File: config.mk
export PLATFORM = asap7
export DESIGN_NAME = elevator_motion_controller
export DESIGN_NICKNAME = d
export VERILOG_FILES = /design/src/rtl/elevator_motion_controller.sv
export SDC_FILE = /design/constraint.sdc
export NUM_CORES = 1
export LEC_CHECK = 0
export BUFFER_PORTS_ARGS = -buffer_cell BUFx2_ASAP7_75t_R
export CAP_MARGIN = 20
export CORE_ASPECT_RATIO = 1.4
export CORE_MARGIN = 1
export CORE_UTILIZATION = 40
export CORNER = WC
export CTS_CLUSTER_DIAMETER = 5
export DETAILED_ROUTE_END_ITERATION = 10
export PLACE_DENSITY_LB_ADDON = 0.08
export SYNTH_ARGS = -nofsm -noshare
export SYNTH_HDL_FRONTEND = slang
export SYNTH_SLANG_ARGS = --single-unit
File: constraint.sdc
# times in ps, capacitances in fF
create_clock -name clk -period 970 [get_ports clk]
set_clock_uncertainty 15 [all_clocks]
set_input_delay 97 -clock clk [delete_from_list [all_inputs] [get_ports clk]]
set_output_delay 97 -clock clk [all_outputs]
set_load 0.5 [all_outputs]
File: src/rtl/elevator_motion_controller.sv
// elevator_motion_controller: SCAN elevator FSM; in upcall/downcall/floor_btn/open_btn, out floor/status/dir_up/door_open
module elevator_motion_controller #(
  parameter int MOVE_CYCLES = 4,
  parameter int DOOR_CYCLES = 3,
  parameter int CNT_W = 4
) (
  input  logic       clk,
  input  logic       rst,
  input  logic [7:0] upcall,
  input  logic [7:0] downcall,
  input  logic [7:0] floor_btn,
  input  logic       open_btn,
  output logic [2:0] floor,
  output logic [3:0] status,
  output logic       dir_up,
  output logic       door_open
);
  typedef enum logic [3:0] {
    IDLE       = 4'd0,
    MOVE_UP    = 4'd1,
    MOVE_DOWN  = 4'd2,
    ARRIVE     = 4'd3,
    DOOR_OPEN  = 4'd7,
    DOOR_CLOSE = 4'd8
  } state_t;
  state_t state_q, state_d;
  logic [2:0] floor_q, floor_d;
  logic dir_q, dir_d;
  logic [CNT_W-1:0] cnt_q, cnt_d;
  logic [7:0] req;
  logic above, below, here, ahead, stop;
  always_comb begin
    req = upcall | downcall | floor_btn;
    above = |(req & (8'hFE << floor_q));
    below = |(req & ~(8'hFF << floor_q));
    here = req[floor_q];
    ahead = dir_q ? above : below;
    stop = floor_btn[floor_q] | (dir_q & upcall[floor_q]) | (!dir_q & downcall[floor_q]) | (here & !ahead);
    state_d = state_q;
    floor_d = floor_q;
    dir_d = dir_q;
    cnt_d = '0;
    case (state_q)
      IDLE, DOOR_CLOSE: begin
        if (here) state_d = DOOR_OPEN;
        else if (above || below) begin
          dir_d = (above && below) ? dir_q : above;
          state_d = dir_d ? MOVE_UP : MOVE_DOWN;
        end else state_d = IDLE;
      end
      MOVE_UP, MOVE_DOWN: begin
        if (cnt_q == CNT_W'(MOVE_CYCLES - 1)) begin
          floor_d = (state_q == MOVE_UP) ? floor_q + 3'd1 : floor_q - 3'd1;
          state_d = ARRIVE;
        end else cnt_d = cnt_q + 1'b1;
      end
      ARRIVE: state_d = stop ? DOOR_OPEN : ahead ? (dir_q ? MOVE_UP : MOVE_DOWN) : IDLE;
      DOOR_OPEN: begin
        if (!open_btn) begin
          if (cnt_q == CNT_W'(DOOR_CYCLES - 1)) state_d = DOOR_CLOSE;
          else cnt_d = cnt_q + 1'b1;
        end
      end
      default: state_d = IDLE;
    endcase
  end
  always_ff @(posedge clk) begin
    if (!rst) begin
      state_q <= IDLE;
      floor_q <= '0;
      dir_q <= 1'b1;
      cnt_q <= '0;
    end else begin
      state_q <= state_d;
      floor_q <= floor_d;
      dir_q <= dir_d;
      cnt_q <= cnt_d;
    end
  end
  assign floor = floor_q;
  assign status = state_q;
  assign dir_up = dir_q;
  assign door_open = state_q == DOOR_OPEN;
endmodule

Word-level counts from Yosys, hierarchy flattened

Index checks and enable logic that the tools add are counted.

Add/sub/neg operators: 3
Multiply operators: 0
Div/mod/pow operators: 0
$lt $le $gt $ge: 1
Eq/ne operators: 10
Shifts and indexed selects: 2
Multiplexer cells: 25
Bitwise logic cells: 12
Reduce and logical (&&, ||, !) cells: 12

Operators by type and width:

| operator            | count |
|---|---|
| $mux 4              | 6 |
| $and 8x8->8         | 2 |
| $eq 4x2->1 const B  | 4 |
| $or 8x8->8          | 2 |
| $pmux 4 s4          | 1 |
| $reduce_or 8->1     | 2 |
| $shl 8x3->8 const A | 2 |
| $bmux 1 s3          | 4 |
| $mux 3              | 3 |
| $mux 2              | 4 |
| $not 8->8           | 1 |
| $pmux 4 s2          | 1 |
| $mux 1              | 6 |
| $reduce_and 3->1    | 2 |
| $add 4x1->4 const B | 1 |
| $eq 4x1->1 const B  | 1 |
| $eq 4x3->1 const B  | 1 |
| $eq 4x4->1 const B  | 1 |
| $logic_not 4->1     | 1 |
| $lt 3x4->1 const B  | 1 |
| $ne 2x2->1 const B  | 2 |
| $reduce_or 2->1     | 2 |
| $add 3x1->3 const B | 1 |
| $and 1x1->1         | 3 |
| 8 further kinds     | 11 |

Register bits after elaboration: 12
Bits in latches: 0
Bits in writable memories: 0
Bits in read-only memories: 0
Input bits: 27
Output and inout port bits: 9
Memories: 0

Depth between registers and ports, before layout

Gate-level depths: netlist of the first run.

Depth after elaboration: 10
Gate-level depth with buffers: 9

Least setup slack after synthesis of the first run

No wires, ideal clock.

Kind: register to register
From: register floor_q[1], in the netlist floor[1]
To: register state_q[2], in the netlist status[2]
Setup time: 26.8 ps
Data arrival time: 460.4 ps
Setup slack: 467.8 ps
Cell stages (with the launch flop): 10
Buffers on the path: 2
Cell sequence: DFFHQNx1 > BUFx6f > AND2x2 > AO22x1 > OR4x1 > AOI21x1 > OR2x2 > AO32x1 > OA211x2 > BUFx6f

Cells in the longest elaborated chain, start to end: 10
Elaborated cells between the ends (all ways): 26
Those cells by class: 2 x shift; 12 x mux; 9 x bitwise; 3 x reduce/logical

RTL lines:

| item                   | line | source |
|---|---|---|
| from (decl)            | 27   | `logic [2:0] floor_q, floor_d;` |
| from (signal assigned) | 75   | `floor_q <= floor_d;` |
| $shl 8x3->8            | 35   | `below = \|(req & ~(8'hFF << floor_q));` |
| $not 8->8              | 35   |  |
| $and 8x8->8            | 35   |  |
| $reduce_or 8->1        | 35   |  |
| $mux 1                 | 37   | `ahead = dir_q ? above : below;` |
| $logic_not 1->1        | 38   | `stop = floor_btn[floor_q] \| (dir_q & upcall[floor_q]) \| (!dir_q & downcall[floor_q]) \| (here & !ahead);` |
| $and 1x1->1            | 38   |  |
| $or 1x1->1             | 38   |  |
| $mux 3                 | 57   | `ARRIVE: state_d = stop ? DOOR_OPEN : ahead ? (dir_q ? MOVE_UP : MOVE_DOWN) : IDLE;` |
| $pmux 4 s4 (*)         | 43   | `case (state_q)` |
| to (signal assigned)   | 74   | `state_q <= state_d;` |
| to (decl)              | 26   | `state_t state_q, state_d;` |

Mark *: on every way between the ends. The rest lies on a longest branch, timed or not. The select of a mux whose other input is x is not followed.
A chain may end at the register's enable or synchronous reset.

Final worst setup path of the first run

From: register floor_q[0], in the netlist floor[0]
To: register state_q[2], in the netlist status[2]

The elaborated chain is that of the path after synthesis.

==> impl_metrics.ini, run 1 <==
[floorplan]
design.core.area_um2 = 45.2
fp.dieH_um = 10.2
fp.dieArea_um2 = 79.6
initial_utilization_pct = 42.1
die_x_extent_um = 7.83
cell_rows = 29
num_io_pins = 36

[drt]
firstDrtPassIters = 2
drt_wl_total_um = 464
wl_per_cell_um = 1.78
routed-via-count = 1727
antenna_left = 0
drt_drc_violations_left = 0
drt_iter0_markers = 33
route.detailed.vias_per_inst = 6.62

[logic_synthesis]
yosysUniqueCellTypes = 27
ys_ff_latch = 12
xor_xnor_share_of_the_synthesized_area_pct = 4.21
share_of_synthesized_cell_area_in_and_or_nand_and_nor_gates_pct = 36.2
dominantRegCellSynth = DFFHQNx1_ASAP7_75t_R
yosysTopAreaCellShare_pct = 18.4
synth.net_count = 201
ys_warn_count = 1
yosys.area_share.adder_pct = 0
async_reset_ff_share_pct = 0
postSynthCellCount = 174
main_combinational_cell_family_by_area_after_synthesis = simple AND/OR/NAND/NOR gates
synthesized_cell_area_um2 = 19.0
mean_cell_area_of_the_mapped_netlist_um2 = 0.109
synth_sequential_area_ratio_pct = 18.4
synthTopCellsByArea = DFFHQNx1_ASAP7_75t_R 18%, AND3x1_ASAP7_75t_R 8.3%, AO21x1_ASAP7_75t_R 7.4%
synth_largest_area_cell = DFFHQNx1_ASAP7_75t_R
synth_compound_area_share_pct = 32.2

[placed_design]
gpl.final_weighted_congestion = 0.506
buffer_ports.inserted = 35
hpwlAfterDp_um = 367

[sta]
report.final.slew_viol_count = 0
fmax_mhz = 1750
grt_setup_unrepaired = false
fin_crit_ps = 571
slew_headroom_pct = 43.1
final_hold_viol_count = 0
tns_ps = 0
worst-slew-pin-transition_ps = 182
final_number_of_setup_violating_endpoints = 0
layout_worst_path_cycle_share_pct = 58.9

[clocking]
cts-htree-levels = 1
clk_pin_slew_ps = 37
worst_skew_pair.late_latency_ps = 61
cts-resized-gates = 0
number_of_buffers_inserted_during_clock_tree_synthesis = 3
clock_tree.root_cell = BUFx2_ASAP7_75t_R
tritoncts = done
clock-sinks = 12
maximum_buffer_depth_of_the_clock_tree = 2
cts_setup_buffers = 0
cts_hold_buf = 0

[critical_path]
timing.critical_path.to_type = register
worstPathCellList = INVx1, OA211x2, OR3x1, AND3x1, AO32x1, OA211x2
timing.critical_path.required_ps = 1012
r2r_slack_ps = 399
critical_path.most_common_cell = OA211x2_ASAP7_75t_R
worst_setup_path_start_kind = register
critical_path.slowest_cell = DFFHQNx1_ASAP7_75t_R
criticalPathCategory = reg -> reg
worst-path-max-fanout = 14
cp.arrival_ps = 613
critical-path-top-delay-family = compound AO/OA/AOI/OAI gates
critical_path.n_buffers_inverters = 1
delay_of_the_slowest_cell_on_the_worst_path_ps = 157

[power_and_ir_drop]
power.sequential.fraction_pct = 30.4
power_frac_comb_pct = 56.7
vdd.ir_drop.worst_uv = 885
cell_internal_pwr_uw = 37.4
fin_total_pwr_uw = 61.0
cellPowerDensity_nw_per_um2 = 2690
clock_power_share_pct = 12.9
power.switching_uw = 23.3
power.static_leakage_uw = 0.285
p_sw_share_pct = 38.2

[grt]
grt_pass1_vias = 1671
grt_max_degree = 25
grt-ovfl-total = 0
grt_pass1_wl_um = 731
grt.total_usage_pct = 7.20

[final_layout]
area_growth_pct = 18.9
numnets_final = 231
antenna_cells = 0
layout-drive-gt1-share_pct = 44.3

[outcome]
run_status = finished clean

[job]
timing.max_cap.violations = 0

[worst_hold_path]
timing.hold.worst.class = in -> reg
## metrics by stage
stage                     instance area, µm²  util [%]  worst slack (ps)  instances  hold WS, ps
after floorplan                         19.0         -               468        174         86.7
after global placement                  22.3      49.3               417        257         90.4
after detailed placement                22.3      49.3               409        257         91.7
after CTS                               22.6      50.0               405        261         55.9
after global routing                    22.6      50.0               383        261         54.7
final                                   22.6      50.0               399        261         56.5
## sequential cells by signal, summed over array words and instances (netlist names)
register	count
cnt_q	4
status	4
floor	3
dir_up	1
## worst paths after layout
path | from | end | cells after the start
hold / removal | rst | dir_up | 2
hold reg to reg | cnt_q[0] | cnt_q[0] | 1
setup reg to reg | floor[0] | status[2] | 6
setup / recovery | floor[0] | status[2] | 6
## logic make-up after synthesis
group / after synthesis
buffers and inverters: 26
and+or+nand+nor: 76
DFF: 12
AOI/OAI and AO/OA: 55
xor gates and xnor gates: 5
## power by group through the flow
stage                     clock (µW)  sequential (µW)  combinational [µW]
after floorplan                    0             18.5                29.6
after global placement             0             18.9                33.9
after detailed placement           0             19.0                34.3
after CTS                       8.01             18.5                34.4
after global routing            8.44             18.8                36.1
final                           7.88             18.5                34.6
## layout make-up
cell class	instances	area (µm²)
clock buffers	4	0.335
fillers	261	22.6
inverters	15	0.671
multi-input cells	136	13.8
flip-flops and latches	12	3.50
well taps	58	1.69
repair buffers	36	2.62
## synthesized netlist by cell type, types with 7 or more instances
library cell / count
AO21x1_ASAP7_75t_R: 16
AND2x2_ASAP7_75t_R: 10
OR3x1_ASAP7_75t_R: 15
DFFHQNx1_ASAP7_75t_R: 12
OR2x2_ASAP7_75t_R: 7
OA21x2_ASAP7_75t_R: 13
INVx1_ASAP7_75t_R: 14
NAND2x1_ASAP7_75t_R: 7
AND3x1_ASAP7_75t_R: 18
NOR2x1_ASAP7_75t_R: 8
OA211x2_ASAP7_75t_R: 9
## placed cells by master (no fill, tap or decap)
cell / count
AND2x2_ASAP7_75t_R: 10
AND2x4_ASAP7_75t_R: 2
AND3x1_ASAP7_75t_R: 18
AND4x1_ASAP7_75t_R: 3
AO21x1_ASAP7_75t_R: 16
AO221x1_ASAP7_75t_R: 3
AO222x2_ASAP7_75t_R: 1
AO22x1_ASAP7_75t_R: 1
AO32x1_ASAP7_75t_R: 3
AOI21x1_ASAP7_75t_R: 5
BUFx2_ASAP7_75t_R: 39
BUFx4f_ASAP7_75t_R: 1
DFFHQNx1_ASAP7_75t_R: 12
INVx1_ASAP7_75t_R: 14
INVx2_ASAP7_75t_R: 1
NAND2x1_ASAP7_75t_R: 7
NOR2x1_ASAP7_75t_R: 8
OA211x2_ASAP7_75t_R: 9
OA21x2_ASAP7_75t_R: 13
OA31x2_ASAP7_75t_R: 2
OAI21x1_ASAP7_75t_R: 2
OR2x2_ASAP7_75t_R: 7
OR3x1_ASAP7_75t_R: 15
OR4x1_ASAP7_75t_R: 6
XNOR2x2_ASAP7_75t_R: 3
XOR2x2_ASAP7_75t_R: 2
## routing by layer
layer	vias to the layer above	global-route usage [%]	wire, µm
M1	686	-	-
M2	938	13.5	160
M3	81	16.8	257
M4	22	1.56	25
M5	0	2.60	21
M6	0	0	0
M7	-	0	0
Note: power is estimated with default switching activity, not from simulation.
==> run 2, diff against run 1 <==
Clock period 970 ps to 477 ps, I/O delays scaled along.
==> run 2 against run 1 <==
Net effect:
- sequential share of layout area down 0.92 points
- non-clock buffer count up 16
- the run now ends with setup timing unresolved
- highest routed layer unchanged
- critical path type unchanged
- critical path depth up 2
- register-to-register slack worse by 410 ps
==> impl_metrics.ini, run 2 (synthesis results as in run 1) <==
[power_and_ir_drop]
cellPowerDensity_nw_per_um2 = 5090
power.sequential.fraction_pct = 30.9
power.switching_uw = 47.2
power.static_leakage_uw = 0.328
power_frac_comb_pct = 58.8
cell_internal_pwr_uw = 75.0
vdd.ir_drop.worst_uv = 1590
p_sw_share_pct = 38.5
clock_power_share_pct = 10.3

[final_layout]
area_growth_pct = 26.4
fill_cells = 291
layout_commonest_cell = BUFx2_ASAP7_75t_R
final_area_um2 = 24.1
multiInputGateArea_um2 = 13.9
layout-drive-gt1-share_pct = 48.2
antenna_cells = 0
regArea_um2 = 3.50
final_cell_count_no_fill = 276
layout_common_cells = 49 x BUFx2_ASAP7_75t_R, 18 x AND3x1_ASAP7_75t_R, 16 x AO21x1_ASAP7_75t_R
numnets_final = 247
fin_util_pct = 53.2

[drt]
wl_m4_um = 34
firstDrtPassIters = 2
m3WireLength_um = 255
drt_wl_total_um = 466
wl_per_cell_um = 1.69
drt_drc_violations_left = 0
routed-via-count = 1766
route.detailed.vias_per_inst = 6.40
drt_iter0_markers = 23
routedLengthm2_um = 154
antenna_left = 0

[floorplan]
num_io_pins = 36
fp.dieH_um = 10.2
initial_utilization_pct = 42.1
design.core.area_um2 = 45.2
die_x_extent_um = 7.83
cell_rows = 29
fp.dieArea_um2 = 79.6

[sta]
final_number_of_setup_violating_endpoints = 1
layout_worst_path_cycle_share_pct = 102
tns_ps = -8.09
finalWorstSetupSlack_ps = -8.09
fin_crit_ps = 485
worst-slew-pin-transition_ps = 95.8
slew_headroom_pct = 70.1
final_hold_viol_count = 0
fmax_mhz = 2060
report.final.slew_viol_count = 0
grt_setup_unrepaired = true
fin_worst_hold_slack_ps = 7.88

[job]
timing.max_cap.violations = 0

[placed_design]
placed_cells_incl_taps = 270
post_dp_cell_area_um2 = 23.5
gpl.final_weighted_congestion = 0.512
hpwlAfterDp_um = 384
buffer_ports.inserted = 35

[critical_path]
worst-r2r-cell-count = 8
cp.arrival_ps = 527
criticalPathCategory = reg -> reg
timing.critical_path.required_ps = 519
worst_setup_path_start_kind = register
worst-path-max-fanout = 6
timing.critical_path.to_type = register

[clocking]
cts-htree-levels = 1
clk_pin_slew_ps = 34
maximum_buffer_depth_of_the_clock_tree = 2
number_of_buffers_inserted_during_clock_tree_synthesis = 3
cts_hold_buf = 0
worst_skew_pair.late_latency_ps = 60
clock_tree.root_cell = BUFx2_ASAP7_75t_R
clock-sinks = 12
tritoncts = done

[worst_hold_path]
timing.hold.worst.class = in -> reg
holdPathStages = 2

[grt]
grt-ovfl-total = 0
grt_pass1_vias = 1790
grt_max_degree = 15
grt_pass1_wl_um = 747
grt.total_usage_pct = 7.36

[outcome]
failing_checks = setup timing
run_status = complete, but fails checks
==> run 2: cell count changes in the layout (fill, tap and decap cells not counted) <==
| cell | change |
|---|---|
| BUFx3_ASAP7_75t_R | +2 |
| AND2x2_ASAP7_75t_R | -1 |
| BUFx6f_ASAP7_75t_R | +4 |
| BUFx4f_ASAP7_75t_R | -1 |
| BUFx2_ASAP7_75t_R | +10 |
| AND2x4_ASAP7_75t_R | +1 |
==> run 2: repair_timing <==
| action | 4_1_cts | 5_1_grt |
|---|---|---|
| setup buffers | 3 | 0 |
| endpoints found under the setup margin | 3 | 3 |
| endpoints found under the hold margin | 0 | 0 |
| resized for setup | 2 | 1 |
| pin swaps | 0 | 1 |
| gates cloned | 0 | 0 |
==> run 2: worst max-delay path, cell delays in order, from the launching register on <==
cell and delay, ps:
DFFHQNx1_ASAP7_75t_R 95, BUFx6f_ASAP7_75t_R 40, OR2x2_ASAP7_75t_R 35, OA211x2_ASAP7_75t_R 52
OR4x1_ASAP7_75t_R 60, AND3x1_ASAP7_75t_R 29, OR3x1_ASAP7_75t_R 45, AO32x1_ASAP7_75t_R 58
OA211x2_ASAP7_75t_R 53
==> run 2: through the flow <==
stage / setup slack [ps] / total power [µW]
CTS: -5.80 / 122
floorplan: -24.9 / 97.6
finish: -8.09 / 122
global placement: -3.48 / 109
global route: -16.6 / 127
detailed placement: -12.0 / 110
==> run 2: worst paths after layout <==
check	startpoint	endpoint	slack, ps
max	floor[1]	status[2]	-8
min	rst	dir_up	8
max reg2reg	floor[1]	status[2]	-8
min reg2reg	cnt_q[0]	cnt_q[0]	94
==> run 2: cell type report <==
cell class              instances  area share [%]
clock buffers                   3           0.909
inverters                      15            2.79
multi-input cells             136            57.7
flip-flops and latches         12            14.5
well taps                      58            7.03
repair buffers                 52            17.1
==> run 2: power groups by stage <==
stage	clock [µW]	combinational, µW	sequential, µW
2_1_floorplan	0	59.9	37.6
6_report	12.6	72.0	37.9
5_1_grt	13.4	75.3	38.2
3_3_place_gp	0	70.2	38.6
4_1_cts	12.8	71.8	37.8
3_5_place_dp	0	71.3	38.8
==> run 2: metal layers <==
metal	part of all wire, %	track usage (%)	vias to the layer above
M3	55	17.5	97
M1	-	-	717
M4	7.3	1.77	21
M6	0	0	0
M7	0	0	-
M2	33	12.9	931
M5	4.5	3.08	0
==> run 3, diff against run 2 <==
Settings changed: CAP_MARGIN 20 to default, MAX_ROUTING_LAYER from default to M5.
==> run 3 against run 2 <==
Net effect:
- the run still ends with setup timing unresolved
- critical path depth is the same
- highest routed layer unchanged
- clock-buffer cell count is the same
- first-iteration DRC count shrank 26%
- critical path type unchanged
- utilization is the same
- clock power is essentially flat
- final cell count is the same
- critical endpoint unchanged
==> impl_metrics.ini, run 3 (synthesis results as in run 1) <==
[grt]
grt_pass1_vias = 1781
grt_max_degree = 15
grt.total_usage_pct = 9.57
grt-ovfl-total = 0
grt_pass1_wl_um = 747

[drt]
drt_iter0_markers = 17
routedLengthm2_um = 154
routed-via-count = 1762
antenna_left = 0
route.detailed.vias_per_inst = 6.38
wl_per_cell_um = 1.69
drt_wl_total_um = 466
firstDrtPassIters = 2
m3WireLength_um = 258
drt_drc_violations_left = 0
wl_m4_um = 32

[floorplan]
fp.dieH_um = 10.2
initial_utilization_pct = 42.1
fp.dieArea_um2 = 79.6
num_io_pins = 36
cell_rows = 29
design.core.area_um2 = 45.2
die_x_extent_um = 7.83

[critical_path]
worst_r2r_startpoint = floor[1]
timing.critical_path.required_ps = 519
worstReg2RegEnd = status[2]
worst-r2r-cell-count = 8
worst-path-max-fanout = 6
worst_setup_path_start_kind = register
cp.arrival_ps = 527
criticalPathCategory = reg -> reg
timing.critical_path.to_type = register
r2r_slack_ps = -8

[sta]
finalWorstSetupSlack_ps = -7.54
fin_worst_hold_slack_ps = 7.78
fin_crit_ps = 485
tns_ps = -8.80
fmax_mhz = 2060
layout_worst_path_cycle_share_pct = 102
final_number_of_setup_violating_endpoints = 2
grt_setup_unrepaired = true
worst-slew-pin-transition_ps = 96.7
report.final.slew_viol_count = 0
final_hold_viol_count = 0
slew_headroom_pct = 69.8

[clocking]
worst_skew_pair.late_latency_ps = 60
number_of_buffers_inserted_during_clock_tree_synthesis = 3
tritoncts = done
cts_hold_buf = 0
clock-sinks = 12
clk_pin_slew_ps = 35
cts-htree-levels = 1
clock_tree.root_cell = BUFx2_ASAP7_75t_R
maximum_buffer_depth_of_the_clock_tree = 2

[final_layout]
final_area_um2 = 24.1
layout_common_cells = 49 x BUFx2_ASAP7_75t_R, 18 x AND3x1_ASAP7_75t_R, 16 x AO21x1_ASAP7_75t_R
fill_cells = 291
antenna_cells = 0
layout_commonest_cell = BUFx2_ASAP7_75t_R
numnets_final = 247
area_growth_pct = 26.4
layout-drive-gt1-share_pct = 48.2

[placed_design]
post_dp_cell_area_um2 = 23.5
hpwlAfterDp_um = 384
pre_cts_ws_ps = -12.0
gpl.final_weighted_congestion = 0.565
buffer_ports.inserted = 35

[power_and_ir_drop]
cellPowerDensity_nw_per_um2 = 5090
vdd.ir_drop.worst_uv = 1590
power.static_leakage_uw = 0.328

[worst_hold_path]
timing.hold.worst.class = in -> reg
holdPathStages = 2
worstHoldEndpoint = dir_up
timing.hold.worst.start = rst

[job]
timing.max_cap.violations = 0

[outcome]
run_status = complete, but fails checks
failing_checks = setup timing
## run 3: cell counts in the layout (fill, tap and decap cells not counted)
Identical to the previous run, type by type.
## run 3: what timing repair did
item | in CTS | in global routing
pin swaps | 0 | 1
setup endpoints to repair | 3 | 3
resized for setup | 2 | 1
endpoints found under the hold margin | 0 | 0
setup buffers | 3 | 0
## run 3: worst max-delay path by stage
stage	from	endpoint	cells past startpoint
final	floor[1]	status[2]	8
after global placement	floor[1]	status[2]	8
after detailed placement	floor[0]	status[1]	8
after CTS	floor[1]	status[2]	8
after floorplan	floor[1]	status[2]	9
after global routing	floor[1]	status[2]	8
## run 3: critical path: stages, from the launching register on
cell and delay, ps:
DFFHQNx1_ASAP7_75t_R 95, BUFx6f_ASAP7_75t_R 40, OR2x2_ASAP7_75t_R 35, OA211x2_ASAP7_75t_R 52
OR4x1_ASAP7_75t_R 60, AND3x1_ASAP7_75t_R 28, OR3x1_ASAP7_75t_R 45, AO32x1_ASAP7_75t_R 58
OA211x2_ASAP7_75t_R 53
## run 3: cell type report
type,count,area (µm²),area share (%)
inverters,15,0.671,2.79
repair buffers,52,4.11,17.1
clock buffers,3,0.219,0.909
flip-flops and latches,12,3.50,14.5
well taps,58,1.69,7.03
multi-input cells,136,13.9,57.7
## run 3: routing by layer
metal,share of wire [%],GRT usage [%],up-vias
M7,0,-,-
M6,0,-,0
M5,4.3,2.87,0
M4,6.9,1.88,20
M3,55,17.6,81
M2,33,12.8,944
M1,-,-,717
## run 3: stage by stage
stage	total power [µW]	cells	utilization, %
floorplan	97.6	174	-
global placement	109	270	52.0
CTS	122	276	53.2
detailed placement	110	270	52.0
global route	127	276	53.2
finish	122	276	53.2
## run 3: power breakdown
group	total, µW	leakage, µW	internal, µW	switching [µW]
logic	71.9	0.293	38.8	32.8
registers	37.9	0.0324	31.1	6.74
clock network	12.6	0.00283	5.05	7.59
